===== src/rtl/mult_pkg.sv =====
// Shared types and constants for the 16x16 multiplier partial-product path.
package mult_pkg;

  localparam int OP_W   = 16;
  localparam int BYTE_W = 8;

  // Byte-pair select: bit 0 picks the op_a byte, bit 1 picks the op_b byte.
  localparam logic [1:0] SEL_LL = 2'd0;
  localparam logic [1:0] SEL_HL = 2'd1;
  localparam logic [1:0] SEL_LH = 2'd2;
  localparam logic [1:0] SEL_HH = 2'd3;

  typedef enum logic [1:0] {
    ST_IDLE  = 2'd0,
    ST_MUL   = 2'd1,
    ST_DRAIN = 2'd2,
    ST_DONE  = 2'd3
  } state_t;

endpackage


===== src/rtl/mult_8x8.sv =====
// Combinational 8x8 unsigned multiplier, full 16-bit result.
module mult_8x8
  import mult_pkg::*;
(
  input  logic [BYTE_W-1:0] a,
  input  logic [BYTE_W-1:0] b,
  output logic [OP_W-1:0]   p
);

  assign p = {{(OP_W-BYTE_W){1'b0}}, a} * {{(OP_W-BYTE_W){1'b0}}, b};

endmodule


===== src/rtl/partial_prod_gen.sv =====
// Four-cycle time-multiplexed 8x8 partial-product generator; results held with
// out_valid until out_ready, new operands accepted in IDLE or on the DONE handshake.
module partial_prod_gen
  import mult_pkg::*;
#(
  parameter int unsigned MUL_REG = 0
) (
  input  logic            clk,
  input  logic            rst,
  input  logic            in_valid,
  output logic            in_ready,
  input  logic [OP_W-1:0] op_a,
  input  logic [OP_W-1:0] op_b,
  output logic            out_valid,
  input  logic            out_ready,
  output logic [OP_W-1:0] prod1,
  output logic [OP_W-1:0] prod2,
  output logic [OP_W-1:0] prod3,
  output logic [OP_W-1:0] prod4,
  output logic            busy
);

  state_t              state, state_nxt;
  logic [1:0]          cnt;
  logic [OP_W-1:0]     op_a_q, op_b_q;
  logic [BYTE_W-1:0]   a_byte, b_byte;
  logic [OP_W-1:0]     mul_out;
  logic                accept;
  logic                wr_en;
  logic [1:0]          wr_sel;
  logic [OP_W-1:0]     wr_dat;

  assign in_ready  = !rst && ((state == ST_IDLE) || ((state == ST_DONE) && out_ready));
  assign accept    = in_valid && in_ready;
  assign out_valid = (state == ST_DONE);
  assign busy      = (state != ST_IDLE);

  assign a_byte = cnt[0] ? op_a_q[OP_W-1:BYTE_W] : op_a_q[BYTE_W-1:0];
  assign b_byte = cnt[1] ? op_b_q[OP_W-1:BYTE_W] : op_b_q[BYTE_W-1:0];

  mult_8x8 u_mult (
    .a (a_byte),
    .b (b_byte),
    .p (mul_out)
  );

  always_comb begin
    state_nxt = state;
    case (state)
      ST_IDLE:  if (accept) state_nxt = ST_MUL;
      ST_MUL:   if (cnt == SEL_HH) state_nxt = (MUL_REG != 0) ? ST_DRAIN : ST_DONE;
      ST_DRAIN: state_nxt = ST_DONE;
      ST_DONE:  if (out_ready) state_nxt = accept ? ST_MUL : ST_IDLE;
      default:  state_nxt = ST_IDLE;
    endcase
  end

  always_ff @(posedge clk) begin
    if (rst) begin
      state  <= ST_IDLE;
      cnt    <= SEL_LL;
      op_a_q <= '0;
      op_b_q <= '0;
    end else begin
      state <= state_nxt;
      if (accept) begin
        op_a_q <= op_a;
        op_b_q <= op_b;
        cnt    <= SEL_LL;
      end else if (state == ST_MUL) begin
        cnt <= cnt + 2'd1;
      end
    end
  end

  // Registered variant writes each product one edge after it is formed;
  // DRAIN covers the write of the last (high x high) product.
  if (MUL_REG != 0) begin : g_mul_reg
    logic [OP_W-1:0] mul_q;
    logic [1:0]      sel_q;
    logic            wr_q;

    always_ff @(posedge clk) begin
      if (rst) begin
        mul_q <= '0;
        sel_q <= SEL_LL;
        wr_q  <= 1'b0;
      end else begin
        mul_q <= mul_out;
        sel_q <= cnt;
        wr_q  <= (state == ST_MUL);
      end
    end

    assign wr_en  = wr_q;
    assign wr_sel = sel_q;
    assign wr_dat = mul_q;
  end else begin : g_mul_direct
    assign wr_en  = (state == ST_MUL);
    assign wr_sel = cnt;
    assign wr_dat = mul_out;
  end

  always_ff @(posedge clk) begin
    if (rst) begin
      prod1 <= '0;
      prod2 <= '0;
      prod3 <= '0;
      prod4 <= '0;
    end else if (wr_en) begin
      case (wr_sel)
        SEL_LL:  prod1 <= wr_dat;
        SEL_HL:  prod2 <= wr_dat;
        SEL_LH:  prod3 <= wr_dat;
        default: prod4 <= wr_dat;
      endcase
    end
  end

endmodule


===== config.mk =====
export PLATFORM = ihp-sg13g2
export DESIGN_NAME = partial_prod_gen
export DESIGN_NICKNAME = d
export VERILOG_FILES = /design/src/rtl/mult_pkg.sv /design/src/rtl/mult_8x8.sv /design/src/rtl/partial_prod_gen.sv
export SDC_FILE = /design/constraint.sdc
export NUM_CORES = 1
export LEC_CHECK = 0
export ABC_AREA = 1
export BUFFER_PORTS_ARGS = -buffer_cell sg13g2_buf_2
export CAP_MARGIN = 5
export CORE_UTILIZATION = 43
export CTS_CLUSTER_DIAMETER = 80
export DETAILED_ROUTE_END_ITERATION = 7
export PLACE_DENSITY = 0.66
export REMOVE_ABC_BUFFERS = 1
export SYNTH_ARGS = -nofsm -noshare
export SYNTH_HDL_FRONTEND = slang
export SYNTH_SLANG_ARGS = --single-unit

===== constraint.sdc =====
create_clock -name clk -period 2.35 [get_ports clk]
set_input_delay 0.3525 -clock clk [delete_from_list [all_inputs] [get_ports clk]]
set_output_delay 0.3525 -clock clk [all_outputs]
set_load 0.005 [all_outputs]

## Yosys cells after proc, flatten, opt, wreduce, memory -nomap -nowiden

Cells that the tools add are included.

- Add/subtract/negate cells: 1
- Multipliers: 1
- Divide/modulo/power cells: 0
- Order comparisons: 0
- Eq/ne operators: 9
- Shift operators: 0
- Mux-type cells: 7
- Bitwise logic cells: 1
- Reduce and logical (&&, ||, !) cells: 15

Operators by type and width:

| kind | number |
|---|---|
| $mul A8 B8 Y16 | 1 |
| $mux W8 | 2 |
| $eq A2 B2 Y1 const B | 4 |
| $pmux W2 S4 | 1 |
| $reduce_and A2 Y1 | 4 |
| $mux W2 | 3 |
| $eq A2 B1 Y1 const B | 2 |
| $logic_not A2 Y1 | 2 |
| $ne A2 B1 Y1 const B | 2 |
| $logic_and A1 B1 Y1 | 3 |
| $reduce_and A3 Y1 | 1 |
| $reduce_or A3 Y1 | 1 |
| $add A2 B1 Y2 const B | 1 |
| $ne A2 B2 Y1 const B | 1 |
| $reduce_bool A2 Y1 | 1 |
| $reduce_or A2 Y1 | 1 |
| $logic_not A1 Y1 | 1 |
| $logic_or A1 B1 Y1 | 1 |
| $mux W1 | 1 |
| $not A1 Y1 | 1 |

- Register bits after elaboration: 100
- Bits in latches: 0
- Bits in writable memories: 0
- Memory bits (read-only): 0
- Output and inout port bits: 67
- Word-level logic and storage cells: 42
- Memories: 0

## Depth between registers and ports, before layout

Gate-level depths: netlist of run 1.

- Depth after elaboration: 8
- Mapped depth: 40
- Gate-level depth less buffers: 39

## Cells and area by module

Synthesis of run 1 repeated with hierarchy kept, for this count alone.

- Cells, all modules: 1029
- Area total of the unflattened synthesis: 13404.6 µm²

By module, submodules not included:

| module | instances | cells an instance | area an instance (µm²) |
|---|---|---|---|
| partial_prod_gen | 1 | 573 | 9097.4 |
| mult_8x8 | 1 | 456 | 4307.2 |

## Worst setup path after synthesis of run 1

No wires, ideal clock.

- Kind: reg-to-reg
- Start point: register cnt[1]
- End point: register prod3[15]
- Setup time: 0.120 ns
- Data arrival time: 2.440 ns
- Required time: 2.230 ns
- Setup slack: -0.209 ns
- Cell stages (with the launch flop): 35
- Buffers on the path: 3
- Period minus slack after synthesis: 2.559 ns
- Path through: dfrbpq_1 -> buf_16 -> buf_16 -> o21ai_1 -> nand2_2 -> inv_2 -> nand2_2 -> nand2_1 -> nand2b_2 -> nand3_1 -> buf_8 -> nand3_1 -> nand3_1 -> nand2_1 -> nor2_2 -> a21oi_2 -> o21ai_1 -> nand2_2 -> nand2_2 -> nand2_2 -> nand2_2 -> nand2_2 -> nand2_2 -> nand2_2 -> nand2_2 -> nand2_2 -> nand2_2 -> nand3_1 -> nand2_2 -> nand2_2 -> nand2_2 -> nand2_2 -> nand2_2 -> nor2b_1 -> nor2b_1

- Word-level cells in the longest chain between the ends: 2

Ends and longest elaborated chain:

| what | line | RTL |
|---|---|---|
| start, declared | partial_prod_gen.sv:24 | `logic [1:0] cnt;` |
| start signal, assigned | partial_prod_gen.sv:71 | `cnt <= cnt + 2'd1;` |
| $mux W8 / $eq A2 B2 Y1 (equally long branches) | partial_prod_gen.sv:39, partial_prod_gen.sv:111 |  |
| $mul A8 B8 Y16 / $reduce_and A2 Y1 (equally long branches) | n/a |  |
| end signal, assigned | partial_prod_gen.sv:114 | `SEL_LH: prod3 <= wr_dat;` |
| end, declared | partial_prod_gen.sv:18 | `output logic [OP_W-1:0] prod3,` |

Parallel ways exist; a longest one is shown, timed or not.
A chain may end at the register's enable or synchronous reset.

## Final worst setup path of run 1

- Start point: register cnt[0]
- End point: register prod2[14]

- Word-level cells in the longest chain between the ends: 2

Ends and longest elaborated chain:

| what | line | RTL |
|---|---|---|
| $mux W8 / $eq A2 B1 Y1 (equally long branches) | partial_prod_gen.sv:38, partial_prod_gen.sv:111 |  |
| $mul A8 B8 Y16 / $reduce_and A2 Y1 (equally long branches) | n/a |  |
| end signal, assigned | partial_prod_gen.sv:113 | `SEL_HL: prod2 <= wr_dat;` |
| end, declared | partial_prod_gen.sv:17 | `output logic [OP_W-1:0] prod2,` |

Parallel ways exist; a longest one is shown, timed or not.

==> summary.md, run 1 <==
| Metric | Value |
|---|---|
| Cell area power density | roughly 280 nW/um^2 |
| Flops & latches, synth | 100 |
| Routed WL per cell | ~18 um |
| Pins over their fanout limit | 1 |
| Fin Hold WS | about 0.22 ns |
| Post-layout util | around three fifths |
| Max_cap viols | 0 |
| Measured slew at the worst slew-check pin | roughly 0.36 ns |
| Hold wc startpoint | op_b[10] |
| Final Cell Area | 16,700 um^2 |
| Avg Synthesized Cell Area | around 13 um^2 |
| Post-route setup slack | -0.426 ns |
| Final WL | between 20 and 30 mm |
| Fillers | approximately 1.5k |
| Required @ worst endpoint | 2.53 ns |
| TritonCTS clock tree | done |
| WL Metal2 | ~14 mm |
| Cell Area, Placed | approximately 15,000 um^2 |
| Worst-path clk slew | roughly 0.03 ns |
| DR pass1 iterations | 4 |
| Initial antenna violation count | 0 |
| FP Rows | 43 |
| List of most frequent post-synthesis cells | 173 x nand2_1, 106 x o21ai_1, 104 x inv_1 |
| Final setup violation count | 32 |
| Cell Area, Synth | about 12,000 um^2 |
| Vias in the first global route | 6,859 |
| Final min period | 2.78 ns |
| Number of I/O pins | 103 |
| Cell count after synthesis | 901 |
| Max-slew violation count | 0 |
| Fin. Hold Viols | 0 |
| Sequential element share of the synthesized area | between 40% and 50% |
| CTS HTree Levels | 4 |
| Main synth FF type | dfrbpq_1 |
| Reg2reg start | cnt[0] |
| Leak | between 700 and 800 nW |
| Fin crit share | 118% |
| Gr ovfl total | 0 |
| Clock sink total | 100 |
| Failing checks | fanout limit, setup timing |
| ANT nets after route | 0 |
| Share of the synthesized area in the top cell type | about two fifths |
| Setup TNS | -9.27 ns |
| CTS buffer count | 17 |
| Crit path launch | cnt[0] |
| YS warnings | 1 |
| Total chip power | 4.60 mW |
| CP Capture Type | register |
| N_diodes | 0 |
| Overall Global Routing Usage | under 10% |
| Via density | slightly below 5 |
| Clock skew | 0.0102 ns |
| Hold Path Class | in -> reg |
| Crit path max fanout | 6 |
| Largest net degree at the start of global routing | 17 |
| Area Growth Syn to Fin | 38.6% |
| Unique masters post-synth | 33 |
| First-pass GRT wire length | just over 40 mm |
| Largest cells by area after synthesis | dfrbpq_1 41%, nand2_1 10%, o21ai_1 8.0% |
| Critical path class | reg -> reg |
| Via count | approximately 6.8k |
| Iter 0 DRT Violations | 293 |
| Clock root buffer | buf_8 |
| Full die area | 40,900 um^2 |
| Layout cell share with drive strength beyond 1 | around 18% |
| Longest Clk Path Bufs | 2 |
| PortBufs | about 100 |
| Critical path arrival | approximately 3.0 ns |
| Routability Congestion | roughly 0.53 |
| Nets | ~1.4k |
| # DRC | 0 |
| RSZ-0062 raised after global routing | true |
| Clk Latency, worst-skew pair | 0.30 ns |
| Die extent in x | a little over 200 um |
| Metal3 WL | just over 10 mm |
| Chip height | 202 um |
| Tapcell Cnt | 0 |
| Starting Density | 44.4% |
| Top-count cell post-synth | nand2_1 |
| Achievable frequency | ~360 MHz |
| Critical path launch point type | register |
| Peak supply drop | 17.6 mV |
| Status | finished, violations left |
| Slew margin rel. | 85.7% |
| WL Metal4 | around 670 um |
| Leading area contributor after synthesis | dfrbpq_1 |
| Post-DP HPWL | between 20 and 25 mm |
| Core area | around 27,000 um^2 |
## kinds of logic after synthesis
group	share of synthesized area, %
and+or+nand+nor	26.4
AOI/OAI and AO/OA	15.2
buffers and inverters	8.78
DFF	40.8
xor gates and xnor gates	8.82
other	0.0604
## repair_timing
action	CTS	global route
hold buffers	0	0
resized for setup	27	12
pin swaps	38	15
gates cloned	0	0
setup buffers	37	7
setup endpoints to repair	40	44
## per-stage QoR
stage,setup slack (ns),instances
after global routing,-0.762,1409
final,-0.426,1409
after CTS,-0.382,1406
after floorplan,-0.369,965
after detailed placement,-0.645,1341
after global placement,-0.544,1341
## cell usage in the layout (no fill, tap or decap), drive strengths merged
cell    instances
buf           432
nor3            4
xnor2          44
nand2b         13
inv           124
a22oi           3
nand3b          1
xor2           29
nand2         210
nor2b          21
or2             2
and2           12
o21ai         106
a221oi          1
nand3          51
nor2           68
dfrbpq        100
a21o            3
tiehi         100
a21oi          85
## final timing paths
path	to	slack, ns	cells after the start
max	prod2[14]	-0.43	27
min	op_b_q[10]	0.22	3
max reg2reg	prod2[14]	-0.43	27
min reg2reg	op_a_q[15]	0.31	2
## report_power, final
part | internal (mW) | total (mW) | switching (mW)
clock network | 1.03 | 1.56 | 0.524
logic | 0.263 | 0.597 | 0.334
registers | 2.41 | 2.44 | 0.0298
total | 3.71 | 4.60 | 0.887
## metal layers
| layer | vias up | share of wire, % | GRT usage, % |
|---|---|---|---|
| Metal1 | 3843 | - | - |
| Metal2 | 2827 | 57 | 22.0 |
| Metal3 | 106 | 40 | 12.3 |
| Metal4 | 4 | 2.7 | 0.140 |
| Metal5 | - | 0.040 | 0 |
## flip-flops by register name, summed over array words and instances, names as in the netlist
register	count
state	2
prod4	16
prod3	16
prod1	16
prod2	16
op_b_q	16
op_a_q	16
cnt	2
## worst max-delay path, cell delays in order (launching register included)
cell      delay, ns
dfrbpq_2       0.22
buf_8          0.10
inv_8          0.03
nand2_2        0.03
nand2_2        0.12
inv_4          0.06
nor2_2         0.04
buf_1          0.07
xnor2_1        0.11
xor2_1         0.16
xnor2_1        0.14
xor2_1         0.17
xnor2_1        0.15
xnor2_1        0.15
xor2_1         0.16
xor2_1         0.16
xnor2_1        0.13
nand2_2        0.08
nand2_2        0.04
nand2_2        0.05
nand2_2        0.04
nand3_1        0.09
nand2_2        0.06
nand2_2        0.06
nand2_2        0.04
nand2_2        0.06
nand2_2        0.08
a21oi_1        0.07
## area by class of cell
class	count	area [um^2]	share of cell area [%]
multi-input cells	653	6200	37.2
flip-flops and latches	100	4900	29.4
repair buffers	415	3380	20.3
clock buffers	17	749	4.50
tie cells	100	726	4.36
inverters	112	642	3.85
clock inverters	12	65.3	0.392
No activity file was read; power rests on OpenSTA's default activity.
==> inputs of run 2 (changes only) <==
--- a/config.mk
+++ b/config.mk
@@ -11,7 +11,7 @@
 export CORE_UTILIZATION = 43
 export CTS_CLUSTER_DIAMETER = 80
 export DETAILED_ROUTE_END_ITERATION = 7
-export PLACE_DENSITY = 0.66
+export PLACE_DENSITY_LB_ADDON = 0.08
 export REMOVE_ABC_BUFFERS = 1
 export SYNTH_ARGS = -nofsm -noshare
 export SYNTH_HDL_FRONTEND = slang
==> summary.md, run 2 (same netlist as run 1, synthesis figures left out) <==
| Metric | Value |
|---|---|
| Worst-path clk slew | 0.03 ns (about the same) |
| Post-DP HPWL | 20.7 mm (was 20.4 mm) |
| Grt peak-use layer | Metal2 (unchanged) |
| Crit path largest cell delay | 0.20 ns (was 0.22 ns) |
| Routability Congestion | 0.543 (was 0.527) |
| Commonest non-fill, non-tap cell in the layout | buf_1 (unchanged) |
| ANT nets after route | 0 (unchanged) |
| Tapcell Cnt | 0 (unchanged) |
| Area Growth Syn to Fin | 43.2% (was 38.6%) |
| Iter 0 DRT Violations | 231 (was 293) |
| Post-route setup slack | -0.409 ns (was -0.426 ns) |
| Non-Filler Instances | 1,450 (was 1,409) |
| Gr ovfl total | 0 (unchanged) |
| Via count | 7,004 (was 6,780) |
| Clock root buffer | buf_8 (unchanged) |
| Peak supply drop | 18.6 mV (was 17.6 mV) |
| Initial antenna violation count | 0 (unchanged) |
| Measured slew at the worst slew-check pin | 0.327 ns (was 0.358 ns) |
| # DRC | 0 (unchanged) |
| Max-slew violation count | 0 (unchanged) |
| Critical path arrival | 2.94 ns (was 2.95 ns) |
| Fin crit share | 117% (was 118%) |
| Die extent in x | 202 um (unchanged) |
| DR pass1 iterations | 4 (unchanged) |
| RSZ-0062 raised after global routing | true (unchanged) |
| Fin. Hold Viols | 0 (unchanged) |
| Fin Hold WS | 0.205 ns (was 0.218 ns) |
| Cell Area, Placed | 15,400 um^2 (about the same) |
| Number of I/O pins | 103 (unchanged) |
| Slew margin rel. | 86.9% (was 85.7%) |
| PortBufs | 102 (unchanged) |
| Pins over their fanout limit | 1 (unchanged) |
| Leak | 704 nW (was 736 nW) |
| Critical-path cell with the highest stage delay | dfrbpq_2 (unchanged) |
| Fillers | 1,524 (was 1,534) |
| Achievable frequency | 362 MHz (was 360 MHz) |
| N_diodes | 0 (unchanged) |
| Core area | 27,100 um^2 (unchanged) |
| Clock sink total | 100 (unchanged) |
| Placed cells | 1,353 (was 1,341) |
| Grt Metal3 use | 13.2% (was 12.3%) |
| Post-layout util | 63.6% (was 61.5%) |
| Required @ worst endpoint | 2.53 ns (about the same) |
| TritonCTS clock tree | done (unchanged) |
| Clock skew | 0.0216 ns (was 0.0102 ns) |
| GR Util Metal2 | 22.1% (was 22.0%) |
| Status | finished, violations left (unchanged) |
| Chip height | 202 um (unchanged) |
| Clk Latency, worst-skew pair | 0.31 ns (was 0.30 ns) |
| Final min period | 2.76 ns (was 2.78 ns) |
| Most frequent cells in the layout | 317 x buf_1, 130 x nand2_1, 128 x buf_2, 112 x inv_1, 106 x o21ai_1 (was 284 x buf_1, 157 x nand2_1, 121 x buf_2, 116 x inv_1, 106 x o21ai_1) |
| Vias in the first global route | 7,061 (was 6,859) |
| Final setup violation count | 32 (unchanged) |
| Failing checks | fanout limit, setup timing (unchanged) |
| Cell area power density | 269 nW/um^2 (was 276 nW/um^2) |
| CTS buffer count | 17 (unchanged) |
| Via density | 4.83 (was 4.81) |
| FP Rows | 43 (unchanged) |
| Final Cell Area | 17,200 um^2 (was 16,700 um^2) |
| Hold Path Class | in -> reg (unchanged) |
| CP Capture Type | register (unchanged) |
| Crit path buf inv count | 4 (unchanged) |
| Overall Global Routing Usage | 8.60% (was 8.35%) |
| Longest Clk Path Bufs | 2 (unchanged) |
| Crit path max fanout | 7 (was 6) |
| Max_cap viols | 0 (unchanged) |
| Final WL | 26.2 mm (was 25.3 mm) |
| Full die area | 40,900 um^2 (unchanged) |
| Worst path most repeated cell | nand2_2 (unchanged) |
| CTS HTree Levels | 4 (unchanged) |
| Critical path class | reg -> reg (unchanged) |
| Starting Density | 44.4% (unchanged) |
| Nets | 1,476 (was 1,435) |
| First-pass GRT wire length | 42.1 mm (was 40.9 mm) |
| Layout cell share with drive strength beyond 1 | 21.4% (was 17.5%) |
| GR Util Metal4 | 0.0539% (was 0.140%) |
| CP top delay family | simple AND/OR/NAND/NOR gates (was XOR/XNOR gates) |
| Largest net degree at the start of global routing | 17 (unchanged) |
| Critical path launch point type | register (unchanged) |
| Routed WL per cell | 18.1 um (was 17.9 um) |
[run 2: cell type report]
cell class	instances	area, um^2	area share [%]
multi-input combinational	653	6420	37.3
clock inverter	12	65.3	0.379
timing repair buffer	456	3700	21.5
inverter	112	650	3.77
tie	100	726	4.22
sequential	100	4900	28.5
clock buffer	17	749	4.35
[run 2: tightest hold or removal path, cell delays in order]
cell and delay, ns:
buf_2 0.06, nand2_1 0.04, o21ai_1 0.04
[run 2: repair_timing]
| action | in CTS | in global routing |
|---|---|---|
| cloned | 0 | 0 |
| pin swaps | 32 | 81 |
| endpoints found under the setup margin | 32 | 39 |
| hold buffers | 0 | 0 |
| endpoints found under the hold margin | 0 | 0 |
| gates resized for setup | 49 | 64 |
| setup buffers | 51 | 29 |
[run 2: power breakdown]
part,internal (mW),switching [mW],total (mW)
Clock,1.04,0.527,1.56
Sequential,2.41,0.0292,2.44
Combinational,0.276,0.354,0.631
Total,3.72,0.910,4.64
[run 2: layer usage]
layer	part of all wire, %	routed length, um	vias up
Metal5	0	0	-
Metal3	41	10800	95
Metal1	-	-	3934
Metal2	57	14900	2975
Metal4	1.9	506	0
[run 2: worst paths after layout]
| path | startpoint | endpoint | slack (ns) | cells after the start |
|---|---|---|---|---|
| worst max-delay path | cnt[1] | prod3[14] | -0.41 | 38 |
| worst max register to register | cnt[1] | prod3[14] | -0.41 | 38 |
| worst min register to register | op_b_q[10] | op_b_q[10] | 0.32 | 2 |
| worst min-delay path | op_b[3] | op_b_q[3] | 0.20 | 3 |
[run 2: per-stage QoR]
stage | setup slack [ns] | power, mW | setup TNS, ns
CTS | -0.346 | 4.63 | -8.01
detailed placement | -0.446 | 3.00 | -10.60
floorplan | -0.369 | 2.75 | -6.70
finish | -0.409 | 4.64 | -9.87
global placement | -0.402 | 3.00 | -9.32
global route | -0.690 | 4.80 | -18.60
==> inputs of run 3 (changes only) <==
==> constraint.sdc (replaced) <==
create_clock -name clk -period 2.35 [get_ports clk]
set_input_delay 0.47 -clock clk [delete_from_list [all_inputs] [get_ports clk]]
set_output_delay 0.47 -clock clk [all_outputs]
set_load 0.005 [all_outputs]
==> summary.md, run 3 (same netlist as run 1, synthesis figures left out) <==
| Metric | Value |
|---|---|
| Hold Path Class | reg -> reg (was in -> reg) |
| Cts hold-fix bufs | 0 (unchanged) |
| Failing checks | fanout limit, setup timing (unchanged) |
| Slew margin rel. | 86.8% (was 86.9%) |
| DR pass1 iterations | 4 (unchanged) |
| Via count | 6,905 (was 7,004) |
| Clk Latency, worst-skew pair | 0.31 ns (about the same) |
| Worst-path clk slew | 0.03 ns (about the same) |
| Gr ovfl total | 0 (unchanged) |
| Nets | 1,453 (was 1,476) |
| Measured slew at the worst slew-check pin | 0.331 ns (was 0.327 ns) |
| Final min period | 2.79 ns (was 2.76 ns) |
| CTS buffer count | 17 (unchanged) |
| Largest net degree at the start of global routing | 17 (unchanged) |
| Max_cap viols | 0 (unchanged) |
| Clock root buffer | buf_8 (unchanged) |
| Crit path largest cell delay | 0.20 ns (about the same) |
| Area Growth Syn to Fin | 40.6% (was 43.2%) |
| Layout cell share with drive strength beyond 1 | 19.8% (was 21.4%) |
| Critical path arrival | 2.96 ns (was 2.94 ns) |
| WL Metal2 | 14.6 mm (was 14.9 mm) |
| Iter 0 DRT Violations | 269 (was 231) |
| Chip height | 202 um (unchanged) |
| Post-route setup slack | -0.438 ns (was -0.409 ns) |
| Longest Clk Path Bufs | 2 (unchanged) |
| FP Rows | 43 (unchanged) |
| Critical-path cell with the highest stage delay | dfrbpq_2 (unchanged) |
| Final WL | 26.0 mm (was 26.2 mm) |
| CTS HTree Levels | 4 (unchanged) |
| Required @ worst endpoint | 2.53 ns (about the same) |
| Post-DP HPWL | 20.8 mm (was 20.7 mm) |
| Clock skew | 0.0118 ns (was 0.0216 ns) |
| Initial antenna violation count | 0 (unchanged) |
| N_diodes | 0 (unchanged) |
| Status | finished, violations left (unchanged) |
| Critical path class | reg -> reg (unchanged) |
| Max-slew violation count | 0 (unchanged) |
| Commonest non-fill, non-tap cell in the layout | buf_1 (unchanged) |
| Seq. cell area | 4900 um^2 (unchanged) |
| Dpl ws | -0.529 ns (was -0.446 ns) |
| PortBufs | 102 (unchanged) |
| # DRC | 0 (unchanged) |
| Placed cells | 1,353 (unchanged) |
| Critical path launch point type | register (unchanged) |
| Clock sink total | 100 (unchanged) |
| Crit path max fanout | 8 (was 7) |
| Peak supply drop | 23.4 mV (was 18.6 mV) |
| Pins over their fanout limit | 1 (unchanged) |
| CP Capture Type | register (unchanged) |
| RSZ-0062 raised after global routing | true (unchanged) |
| Core area | 27,100 um^2 (unchanged) |
| Number of I/O pins | 103 (unchanged) |
| Most frequent cells in the layout | 301 x buf_1, 149 x nand2_1, 125 x buf_2, 114 x inv_1, 106 x o21ai_1 (was 317 x buf_1, 130 x nand2_1, 128 x buf_2, 112 x inv_1, 106 x o21ai_1) |
| Starting Density | 44.4% (unchanged) |
| CP top delay family | simple AND/OR/NAND/NOR gates (unchanged) |
| Final setup violation count | 32 (unchanged) |
| Die extent in x | 202 um (unchanged) |
| Routability Congestion | 0.547 (was 0.543) |
| Area of the multi-input gates | 6360 um^2 (was 6420 um^2) |
| Fin crit share | 119% (was 117%) |
| Routed WL per cell | 18.2 um (was 18.1 um) |
| Fillers | 1,534 (was 1,524) |
| Setup TNS | -10.04 ns (was -9.87 ns) |
| TritonCTS clock tree | done (unchanged) |
| WL Metal4 | 847 um (was 506 um) |
| Vias in the first global route | 6,798 (was 7,061) |
| Worst path most repeated cell | nand2_2 (unchanged) |
| Via density | 4.84 (was 4.83) |
| Overall Global Routing Usage | 8.49% (was 8.60%) |
| Tapcell Cnt | 0 (unchanged) |
| First-pass GRT wire length | 41.1 mm (was 42.1 mm) |
| Crit path buf inv count | 11 (was 4) |
| Cell area power density | 273 nW/um^2 (was 269 nW/um^2) |
| Non-Filler Instances | 1,427 (was 1,450) |
| Full die area | 40,900 um^2 (unchanged) |
| ANT nets after route | 0 (unchanged) |
| Achievable frequency | 359 MHz (was 362 MHz) |
| Metal3 WL | 10.5 mm (was 10.8 mm) |
| Fin. Hold Viols | 0 (unchanged) |
| Leak | 716 nW (was 704 nW) |
## run 3: cell types whose count changed in the layout (fill, tap and decap cells not counted), sizes merged
cell  before  now
buf      473  450
## run 3: final timing paths
check / from / endpoint / slack (ns) / depth (start not counted)
worst max-delay path: cnt[1] / prod2[12] / -0.44 / 33
worst min-delay path: op_b_q[10] / op_b_q[10] / 0.30 / 2
worst max register to register: cnt[1] / prod2[12] / -0.44 / 33
worst min register to register: op_b_q[10] / op_b_q[10] / 0.30 / 2
## run 3: final cells by class
| cell class | count | area share, % |
|---|---|---|
| Multi-Input combinational cell | 653 | 37.6 |
| Sequential cell | 100 | 29.0 |
| Timing Repair Buffer | 433 | 20.4 |
| Clock buffer | 17 | 4.43 |
| Tie cell | 100 | 4.29 |
| Inverter | 112 | 3.82 |
| Clock inverter | 12 | 0.386 |
## run 3: worst reg2reg max path, delay by kind of cell, from the launching register on
| kind | cells | stage delay, ns |
|---|---|---|
| buffers and inverters | 11 | 0.97 |
| AO/OA/AOI/OAI | 3 | 0.35 |
| flip-flops | 1 | 0.20 |
| XOR/XNOR | 1 | 0.10 |
| AND/OR/NAND/NOR | 18 | 1.04 |
## run 3: metrics by stage
step	util, %	hold WS [ns]	power [mW]	instance area, um^2
floorplan	-	0.276	2.75	12300
global placement	56.9	0.302	3.00	15400
detailed placement	56.9	0.295	3.00	15400
CTS	61.3	0.279	4.63	16600
global route	62.4	0.275	4.79	16900
finish	62.4	0.299	4.62	16900
## run 3: power by group
group	switching [mW]	internal (mW)
Clock	0.539	1.04
Sequential	0.0291	2.41
Combinational	0.342	0.258
Total	0.910	3.71
## run 3: per-layer routing
layer / GRT usage [%] / part of all wire, % / up-vias
Metal1: - / - / 3894
Metal2: 22.6 / 56 / 2905
Metal3: 12.5 / 40 / 106
Metal4: 0 / 3.3 / 0
Metal5: 0 / 0 / -
## run 3: what timing repair did
action	4_1_cts	5_1_grt
setup buffers	34	18
endpoints found under the setup margin	36	44
pin swaps	34	44
gates resized for setup	31	49
